==> src/rtl/sonar_ping_sequencer.sv <==
// rtl/sonar_ping_sequencer.sv - one-ping clear/transmit/blank/listen sequencer with per-channel time of flight
module sonar_ping_sequencer #(
    parameter int N_CH    = 8,
    parameter int TW      = 16,
    parameter int CLR_CYC = 4
) (
    input  logic                 wb_clk_i,
    input  logic                 wb_rst_i,
    input  logic                 start_i,
    input  logic                 abort_i,
    input  logic                 ce_pcm,
    input  logic [TW-1:0]        tx_len_i,
    input  logic [TW-1:0]        blank_i,
    input  logic [TW-1:0]        timeout_i,
    input  logic [N_CH-1:0]      cmp_i,
    output logic                 mclear_o,
    output logic                 tx_en_o,
    output logic                 busy_o,
    output logic                 done_o,
    output logic [N_CH-1:0]      hit_o,
    output logic [N_CH*TW-1:0]   tof_o
);

    typedef enum logic [2:0] {
        S_IDLE,
        S_CLEAR,
        S_TX,
        S_BLANK,
        S_LISTEN,
        S_DONE
    } state_t;

    state_t              r_state;
    logic [TW-1:0]       r_timer;
    logic [TW-1:0]       r_tx_len;
    logic [TW-1:0]       r_blank;
    logic [TW-1:0]       r_timeout;
    logic [3:0]          r_clr_cnt;
    logic                r_mclear;
    logic                r_tx_en;
    logic                r_busy;
    logic                r_done;
    logic [N_CH-1:0]     r_hit;
    logic [N_CH*TW-1:0]  r_tof;

    logic [TW-1:0]       w_timer_next;
    logic [TW:0]         w_timer_p1;
    logic                w_tx_last;
    logic [N_CH-1:0]     w_new_hit;
    logic                w_all_hit;
    logic                w_listen_exit;

    // Timer step (saturating) and the exit decisions for each timed phase
    always_comb begin
        w_timer_next  = (ce_pcm && !(&r_timer)) ? r_timer + {{(TW-1){1'b0}}, 1'b1} : r_timer;
        w_timer_p1    = {1'b0, r_timer} + {{TW{1'b0}}, 1'b1};
        w_tx_last     = (r_tx_len == '0) || (ce_pcm && (w_timer_p1 >= {1'b0, r_tx_len}));
        w_new_hit     = cmp_i & ~r_hit;
        w_all_hit     = &(r_hit | cmp_i);
        w_listen_exit = w_all_hit || (r_timer >= r_timeout);
    end

    // Ping state machine with registered outputs; abort beats everything except reset
    always_ff @(posedge wb_clk_i) begin
        if (wb_rst_i) begin
            r_state   <= S_IDLE;
            r_timer   <= '0;
            r_tx_len  <= '0;
            r_blank   <= '0;
            r_timeout <= '0;
            r_clr_cnt <= '0;
            r_mclear  <= 1'b0;
            r_tx_en   <= 1'b0;
            r_busy    <= 1'b0;
            r_done    <= 1'b0;
            r_hit     <= '0;
            r_tof     <= '0;
        end else if (abort_i && (r_state != S_IDLE)) begin
            r_state  <= S_IDLE;
            r_mclear <= 1'b0;
            r_tx_en  <= 1'b0;
            r_busy   <= 1'b0;
            r_done   <= 1'b0;
        end else begin
            case (r_state)
                S_IDLE: begin
                    r_done <= 1'b0;
                    if (start_i && !abort_i) begin
                        r_state   <= S_CLEAR;
                        r_tx_len  <= tx_len_i;
                        r_blank   <= blank_i;
                        r_timeout <= timeout_i;
                        r_clr_cnt <= '0;
                        r_timer   <= '0;
                        r_hit     <= '0;
                        r_tof     <= '0;
                        r_mclear  <= 1'b1;
                        r_busy    <= 1'b1;
                    end
                end
                S_CLEAR: begin
                    if (r_clr_cnt == 4'(CLR_CYC - 1)) begin
                        r_state  <= S_TX;
                        r_mclear <= 1'b0;
                        r_tx_en  <= 1'b1;
                    end else begin
                        r_clr_cnt <= r_clr_cnt + 4'd1;
                    end
                end
                S_TX: begin
                    r_timer <= w_timer_next;
                    if (w_tx_last) begin
                        r_state <= S_BLANK;
                        r_tx_en <= 1'b0;
                    end
                end
                S_BLANK: begin
                    r_timer <= w_timer_next;
                    if (r_timer >= r_blank) begin
                        r_state <= S_LISTEN;
                    end
                end
                S_LISTEN: begin
                    r_timer <= w_timer_next;
                    r_hit   <= r_hit | cmp_i;
                    for (int i = 0; i < N_CH; i++) begin
                        if (w_new_hit[i]) begin
                            r_tof[i*TW +: TW] <= r_timer;
                        end
                    end
                    if (w_listen_exit) begin
                        r_state <= S_DONE;
                        r_done  <= 1'b1;
                    end
                end
                S_DONE: begin
                    r_state <= S_IDLE;
                    r_done  <= 1'b0;
                    r_busy  <= 1'b0;
                end
                default: begin
                    r_state  <= S_IDLE;
                    r_mclear <= 1'b0;
                    r_tx_en  <= 1'b0;
                    r_busy   <= 1'b0;
                    r_done   <= 1'b0;
                end
            endcase
        end
    end

    assign mclear_o = r_mclear;
    assign tx_en_o  = r_tx_en;
    assign busy_o   = r_busy;
    assign done_o   = r_done;
    assign hit_o    = r_hit;
    assign tof_o    = r_tof;

endmodule

==> config.mk <==
export PLATFORM = ihp-sg13g2
export DESIGN_NAME = sonar_ping_sequencer
export DESIGN_NICKNAME = d
export VERILOG_FILES = /design/src/rtl/sonar_ping_sequencer.sv
export SDC_FILE = /design/constraint.sdc
export NUM_CORES = 1
export LEC_CHECK = 0
export BUFFER_PORTS_ARGS = -buffer_cell sg13g2_buf_1
export CORE_MARGIN = 25
export CORE_UTILIZATION = 50
export CTS_BUF_LIST = sg13g2_buf_4 sg13g2_buf_8
export DETAILED_ROUTE_END_ITERATION = 10
export GPL_TIMING_DRIVEN = 1
export PLACE_DENSITY = 0.87
export SLEW_MARGIN = 20
export SYNTH_ARGS = -nofsm -noshare
export SYNTH_HDL_FRONTEND = slang
export SYNTH_SLANG_ARGS = --single-unit
==> constraint.sdc <==
create_clock -name wb_clk_i -period 1.7 [get_ports wb_clk_i]
set_clock_uncertainty 0.2 [all_clocks]
set_input_delay 0.34 -clock wb_clk_i [delete_from_list [all_inputs] [get_ports wb_clk_i]]
set_output_delay 0.34 -clock wb_clk_i [all_outputs]
set_load 0.05 [all_outputs]
==> results of run 1 <==
## final cells by class
| type | count | share of cell area (%) |
|---|---|---|
| Sequential cell | 211 | 42.05 |
| Multi-Input combinational cell | 926 | 32.92 |
| Timing Repair Buffer | 429 | 14.91 |
| Tie cell | 211 | 6.225 |
| Clock buffer | 33 | 3.164 |
| Inverter | 30 | 0.6933 |
| Clock inverter | 1 | 0.04425 |
## power groups by stage
stage	combinational (uW)	sequential [uW]	clock [uW]
6_report	1790	7060	2680
5_1_grt	1960	7070	2870
4_1_cts	1680	7060	2690
3_5_place_dp	1640	7130	0
3_3_place_gp	1580	7120	0
2_1_floorplan	1030	7140	0
## state kept, by name, indices dropped and copies added, names as in the netlist
name / flops
hit_o: 8
r_state: 3
mclear_o: 1
busy_o: 1
tx_en_o: 1
r_timer: 16
r_tx_len: 16
r_blank: 16
r_timeout: 16
tof_o: 128
r_clr_cnt: 4
done_o: 1
## routing by layer
metal | share of wire [%] | global-route usage, %
Metal3 | 44 | 16.29
Metal4 | 5.3 | 0.3450
Metal5 | 0.20 | 0.03382
Metal2 | 50 | 25.26
## cells by family after synthesis
kind of cell    synth area share [%]
flops                          53.27
xor+xnor                       1.571
other cells                  0.03740
compound gates                 15.57
simple gates                   23.94
buf+inv                        5.620
## placed cells by master, fill, tap and decap left out, types with 8 or more instances in the layout
| cell | n |
|---|---|
| buf_1 | 336 |
| nor2_1 | 304 |
| a21oi_1 | 226 |
| tiehi | 211 |
| dfrbpq_1 | 207 |
| nand2_1 | 132 |
| o21ai_1 | 63 |
| buf_2 | 58 |
| buf_8 | 51 |
| nor2b_1 | 32 |
| inv_1 | 28 |
| nand3_1 | 25 |
| nand2b_1 | 20 |
| buf_4 | 16 |
| xnor2_1 | 14 |
| nand4_1 | 11 |
| a221oi_1 | 9 |
| a21o_1 | 9 |
| a22oi_1 | 9 |
| nor4_2 | 8 |
## stage by stage
| stage | power (uW) | area (um2) | hold WS (ns) | worst slack, ns |
|---|---|---|---|---|
| 2_1_floorplan | 8169 | 20930 | 0.07555 | 0.0009978 |
| 3_3_place_gp | 8693 | 23350 | 0.08918 | -0.1456 |
| 3_5_place_dp | 8767 | 23350 | 0.09524 | -0.1396 |
| 4_1_cts | 11420 | 24340 | 0.01273 | -0.01529 |
| 5_1_grt | 11900 | 24600 | 0.007485 | -0.1794 |
| 6_report | 11530 | 24600 | 0.03427 | -0.05409 |
## worst min path at each step
| stage | slack [ns] | startpoint | end |
|---|---|---|---|
| after global routing | 0.007 | tx_len_i[15] | r_tx_len[15] |
| after floorplan | 0.08 | r_timeout[0] | r_timeout[0] |
| final | 0.03 | timeout_i[8] | r_timeout[8] |
| after global placement | 0.09 | hit_o[7] | hit_o[7] |
| after detailed placement | 0.1 | tof_o[81] | tof_o[81] |
| after CTS | 0.01 | tx_len_i[12] | r_tx_len[12] |
## what timing repair did
| action | CTS | global route |
|---|---|---|
| gates resized for setup | 19 | 31 |
| pin swaps | 16 | 28 |
| endpoints found under the setup margin | 16 | 114 |
| endpoints found under the hold margin | 0 | 0 |
| setup buffers | 9 | 14 |
| hold buffers | 0 | 0 |
## worst max-delay path, stage by stage, from the launching register on
cell      delay [ns]
dfrbpq_1        0.19
buf_4           0.12
inv_1           0.06
buf_1           0.12
a21oi_2         0.11
and4_1          0.20
and3_1          0.14
a221oi_1        0.07
buf_2           0.11
buf_1           0.07
a21o_1          0.11
a22oi_1         0.08
o21ai_1         0.06
==> metrics.md, run 1 <==
| Metric | Value |
|---|---|
| Status | finished with violations |
| Failing checks | negative setup slack |
| Unrepaired setup endpoints after global routing | yes |
| Top cell type by total area after synthesis | dfrbpq_1 |
| CTS tree | done |
| Worst r2r src | r_timer[7] |
| R2r worst-path depth | 12 |
| Register Area | slightly above 10000 um2 |
| Vias per cell | roughly 5.7 |
| Max Freq | between 500 and 600 MHz |
| Pwr Density | between 400 and 500 nW/um2 |
| Hold depth | 3 |
| Leakage | 0.9581 uW |
| Clock buffer depth | 3 |
| Vias | roughly 10000 |
| Fin. Hold Viols | 0 |
| Worst hold path type | input port to flop |
| Seq pwr share | slightly above 60% |
| Wl on Metal2 | between 20000 and 25000 um |
| Layout Cells excl Fill | 1841 |
| Final setup vio count | 19 |
| Initial antenna violation count | 0 |
| IO buf count | 200 |
| Final Slew Violations | 0 |
| Reg2Reg Capture Point | r_state[0] |
| # DRC | 0 |
| DP Wirelength | roughly 39000 um |
| # diodes | 0 |
| Clock Power Share | between 20% and 30% |
| Setup ws final | -0.05409 ns |
| Ratio of cells with drive above 1 in the final layout | under 10% |
| Die width | between 200 and 250 um |
| Fill count | approximately 1900 |
| Yosys warning count | 1 |
| Clock Sinks | between 200 and 250 |
| Row cnt | between 50 and 60 |
| Die Y | 247 um |
| Antenna Nets Post-Route | 0 |
| Post-synthesis sequential area ratio | between 50% and 60% |
| Largest net degree at the start of global routing | 9 |
| CTS buffer count | 32 |
| Switch share | 21.11% |
| Wirelength per Cell | ~27 um |
| Final critical-path share of the clock period | 103.2% |
| Mapped Cells | 1273 |
| Htree depth | 2 |
| Vias in the first global route | a little over 10000 |
| Overall Global Routing Usage | around a tenth |
| Crit end category | flop |
| Synthesized flop and latch total | 211 |
| Initial detailed-routing violation count | 746 |
| Root Driver | buf_8 |
| # placed instances | 1787 |
| Drt pass-1 iters | 5 |
| Worst path arrival time | around 1.7 ns |
| Post-layout util | 65.00% |
| Worst rel slew slack | a little under 90% |
| Nets | roughly 1900 |
| Post-synth top cells | nor2_1, a21oi_1, dfrbpq_1, nand2_1, buf_1 |
| Ys flop type | dfrbpq_1 |
| Setup crit end | r_state[0] |
| Distinct cells, synth | 32 |
| Core Region | roughly 38000 um2 |
| Int Power | 9097 uW |
| Count leader, synth | nor2_1 |
| Initial Utilization | approximately half |
| Total die area | around 61000 um2 |
| Max cap viols | 0 |
| DR WL Metal4 | 2610 um |
| Worst Path Max Fanout | 8 |
| Tap cell count | 0 |
| Crit start category | flop |
| Metal3 WL | ~22000 um |
| Routability Congestion | 0.5784 |
| Internal reg-to-reg setup slack | -0.05 ns |
| Post-Route Setup TNS | -0.6455 ns |
| Crit path time final | between 1.5 and 2 ns |
| Max IR drop VDD | roughly 0.0086 V |
| Critical Path Source | r_timer[7] |
| Net Sw Power | ~2400 uW |
| Max-fanout violation count | 0 |
| Combinational power share | roughly 16% |
| Gr ovfl total | 0 |
| Setup CP Type | flop to flop |
| Mapped Area | 19410 um2 |
| Required time of the worst setup path | roughly 1.7 ns |
| Top area cells in the synthesized netlist | dfrbpq_1, nor2_1, a21oi_1 |
| First-pass GRT wire length | approximately 73000 um |
| Synthesis-to-layout area growth | 26.77% |
| Clock Pin Slew Worst Setup and Hold Paths | 0.04 ns |
| I/O pins | 201 |
| Worst-margin pin slew | approximately 0.33 ns |
| Clock Latency Late Sink | around 0.27 ns |
| Total Wirelength | ~49000 um |
| Area of the multi-input gates | between 8000 and 9000 um2 |
| Synth top area share | approximately 53% |
| Syn_area_per_cell | approximately 15 um2 |
No activity file was read; power rests on OpenSTA's default activity.
==> run 2: changes to the inputs <==
--- a/config.mk
+++ b/config.mk
@@ -12,6 +12,7 @@
 export DETAILED_ROUTE_END_ITERATION = 10
 export GPL_TIMING_DRIVEN = 1
 export PLACE_DENSITY = 0.87
+export REMOVE_ABC_BUFFERS = 1
 export SLEW_MARGIN = 20
 export SYNTH_ARGS = -nofsm -noshare
 export SYNTH_HDL_FRONTEND = slang
==> run 2 against run 1 <==
The run still ends with negative setup slack unresolved. Global-route usage fell by 0.34 points. Clock power barely moved. Wire length fell by 3.2%. Final cell count did not move. Via count fell by 1.9%. Cell area fell by 0.43%. Register-to-register slack improved by 0.04 ns.
==> metrics.md, run 2 (synthesized netlist as in run 1, its figures left out) <==
| Metric | Value |
|---|---|
| Final critical-path share of the clock period | 101.0% (was 103.2%) |
| Wl on Metal2 | 25430 um (was 24580 um) |
| Ratio of cells with drive above 1 in the final layout | 8.093% (was 8.365%) |
| Required time of the worst setup path | 1.67 ns (was 1.66 ns) |
| Fin. Hold Viols | 0 (unchanged) |
| Clock Sinks | 211 (unchanged) |
| Initial antenna violation count | 0 (unchanged) |
| Post-layout util | 64.72% (was 65.00%) |
| Setup ws final | -0.01728 ns (was -0.05409 ns) |
| Nets | 1902 (unchanged) |
| Clock Latency Late Sink | 0.28 ns (was 0.27 ns) |
| Net Sw Power | 2438 uW (was 2435 uW) |
| Vias per cell | 5.577 (was 5.682) |
| Worst r2r src | r_timer[7] (unchanged) |
| Antenna Nets Post-Route | 0 (unchanged) |
| Initial Utilization | 51.27% (unchanged) |
| Routability Congestion | 0.5409 (was 0.5784) |
| Worst Path Max Fanout | 6 (was 8) |
| CTS tree | done (unchanged) |
| Total Wirelength | 47460 um (was 49060 um) |
| Clock Power Share | 23.3% (was 23.2%) |
| Die Y | 247 um (unchanged) |
| I/O pins | 201 (unchanged) |
| Clock buffer depth | 3 (unchanged) |
| Initial detailed-routing violation count | 695 (was 746) |
| Worst rel slew slack | 87.41% (was 86.98%) |
| Clock Pin Slew Worst Setup and Hold Paths | 0.04 ns (about the same) |
| Max Freq | 582.3 MHz (was 570.1 MHz) |
| First-pass GRT wire length | 71340 um (was 73310 um) |
| Fill count | 1959 (was 1871) |
| Final Slew Violations | 0 (unchanged) |
| Post-Route Setup TNS | -0.02223 ns (was -0.6455 ns) |
| Leakage | 0.9425 uW (was 0.9581 uW) |
| Die width | 247 um (unchanged) |
| Row cnt | 51 (unchanged) |
| Synthesis-to-layout area growth | 26.23% (was 26.77%) |
| Power, Total | 11480 uW (was 11530 uW) |
| Reg2Reg Capture Point | tx_en_o (was r_state[0]) |
| Vias | 10270 (was 10460) |
| Failing checks | negative setup slack (unchanged) |
| Tap cell count | 0 (unchanged) |
| Number of flip-flops in the largest register | 128 (unchanged) |
| Commonest non-fill, non-tap cells in the layout | buf_1, nor2_1, a21oi_1 (unchanged) |
| IO buf count | 200 (unchanged) |
| CTS buffer count | 32 (unchanged) |
| Root Driver | buf_8 (unchanged) |
| Dpl ws | -0.2282 ns (was -0.1396 ns) |
| Pwr Density | 468.5 nW/um2 (was 468.8 nW/um2) |
| Htree depth | 2 (unchanged) |
| Worst hold endpoint | r_blank[10] (was r_timeout[8]) |
| DP Wirelength | 37950 um (was 38780 um) |
| # diodes | 0 (unchanged) |
| Final setup vio count | 3 (was 19) |
| Commonest non-fill, non-tap cell in the layout | buf_1 (unchanged) |
| R2r worst-path depth | 11 (was 12) |
| Drt pass-1 iters | 5 (unchanged) |
| Unrepaired setup endpoints after global routing | yes (unchanged) |
| Switch share | 21.24% (was 21.11%) |
| Total die area | 61010 um2 (unchanged) |
| Crit end category | flop (unchanged) |
| Max cap viols | 0 (unchanged) |
| Combinational power share | 15.1% (was 15.5%) |
| Core Region | 37850 um2 (unchanged) |
| Worst path arrival time | 1.68 ns (was 1.71 ns) |
| Setup CP Type | flop to flop (unchanged) |
| Crit path time final | 1.717 ns (was 1.754 ns) |
| Worst hold path type | input port to flop (unchanged) |
| Layout Cells excl Fill | 1841 (unchanged) |
| Crit start category | flop (unchanged) |
| Worst-margin pin slew | 0.3156 ns (was 0.3266 ns) |
| Status | finished with violations (unchanged) |
| Int Power | 9037 uW (was 9097 uW) |
| # DRC | 0 (unchanged) |
| Wirelength per Cell | 25.78 um (was 26.65 um) |
| Max IR drop VDD | 0.008154 V (was 0.008636 V) |
| Internal reg-to-reg setup slack | -0.02 ns (was -0.05 ns) |
| # placed instances | 1783 (was 1787) |
| DR WL Metal4 | 2223 um (was 2610 um) |
| Hold depth | 3 (unchanged) |
| Gr ovfl total | 0 (unchanged) |
| Overall Global Routing Usage | 9.904% (was 10.25%) |
| Seq pwr share | 61.6% (was 61.2%) |
| Vias in the first global route | 10050 (was 10230) |
| Max-fanout violation count | 0 (unchanged) |
| Metal3 WL | 19770 um (was 21770 um) |
| Hold wc startpoint | blank_i[10] (was timeout_i[8]) |
| Largest net degree at the start of global routing | 9 (unchanged) |
==> run 2: what timing repair did <==
| item | in CTS | in global routing |
|---|---|---|
| hold endpoints to repair | 0 | 2 |
| setup endpoints to repair | 30 | 74 |
| hold buffers | 0 | 2 |
| resized for setup | 6 | 53 |
| pin swaps | 4 | 33 |
| setup buffers | 5 | 18 |
==> run 2: worst max-delay path, cell delays in order (launching register included) <==
cell and delay [ns]:
dfrbpq_2 0.20, nand4_1 0.12, buf_4 0.11, nor4_2 0.16
buf_1 0.11, buf_2 0.09, xnor2_1 0.11, o21ai_1 0.09
a21o_1 0.14, nor2_2 0.07, a21oi_2 0.08, a21o_1 0.11
==> run 2: worst max-delay path by stage <==
stage,startpoint,endpoint,slack [ns]
6_report,r_timer[7],tx_en_o,-0.02
3_5_place_dp,wb_rst_i,tof_o[121],-0.23
4_1_cts,r_timer[0],r_timer[7],-0.008
3_3_place_gp,start_i,tof_o[82],0.01
5_1_grt,r_timer[7],r_timer[2],-0.1
2_1_floorplan,r_state[2],hit_o[0],-1.03
==> run 2: stage by stage <==
| stage | hold slack, ns | instance area [um2] |
|---|---|---|
| finish | 0.02779 | 24490 |
| CTS | 0.006917 | 24090 |
| floorplan | 0.06904 | 20000 |
| global route | 0.008425 | 24490 |
| global placement | 0.08903 | 23210 |
| detailed placement | 0.09397 | 23230 |
==> run 2: final cells by class <==
cell class                 count  area [um2]  share of cell area [%]
sequential                   211       10360                   42.30
multi-input combinational    926        8148                   33.27
timing repair buffer         429        3493                   14.26
tie                          211        1531                   6.252
clock buffer                  33       778.4                   3.178
inverter                      30       172.4                  0.7037
clock inverter                 1       10.89                 0.04444
==> run 2: power groups by stage <==
| stage | Combinational, uW | Clock [uW] | Sequential (uW) |
|---|---|---|---|
| 2_1_floorplan | 845 | 0 | 7160 |
| 3_3_place_gp | 1560 | 0 | 7120 |
| 3_5_place_dp | 1620 | 0 | 7130 |
| 4_1_cts | 1640 | 2690 | 7060 |
| 5_1_grt | 1920 | 2860 | 7080 |
| 6_report | 1730 | 2670 | 7070 |
==> run 2: layer usage <==
layer,GRT usage (%),vias to the layer above,share of wire [%]
Metal5,0,-,0.061
Metal4,0.1901,4,4.7
Metal3,14.91,365,42
Metal2,25.65,4578,54
Metal1,-,5320,-
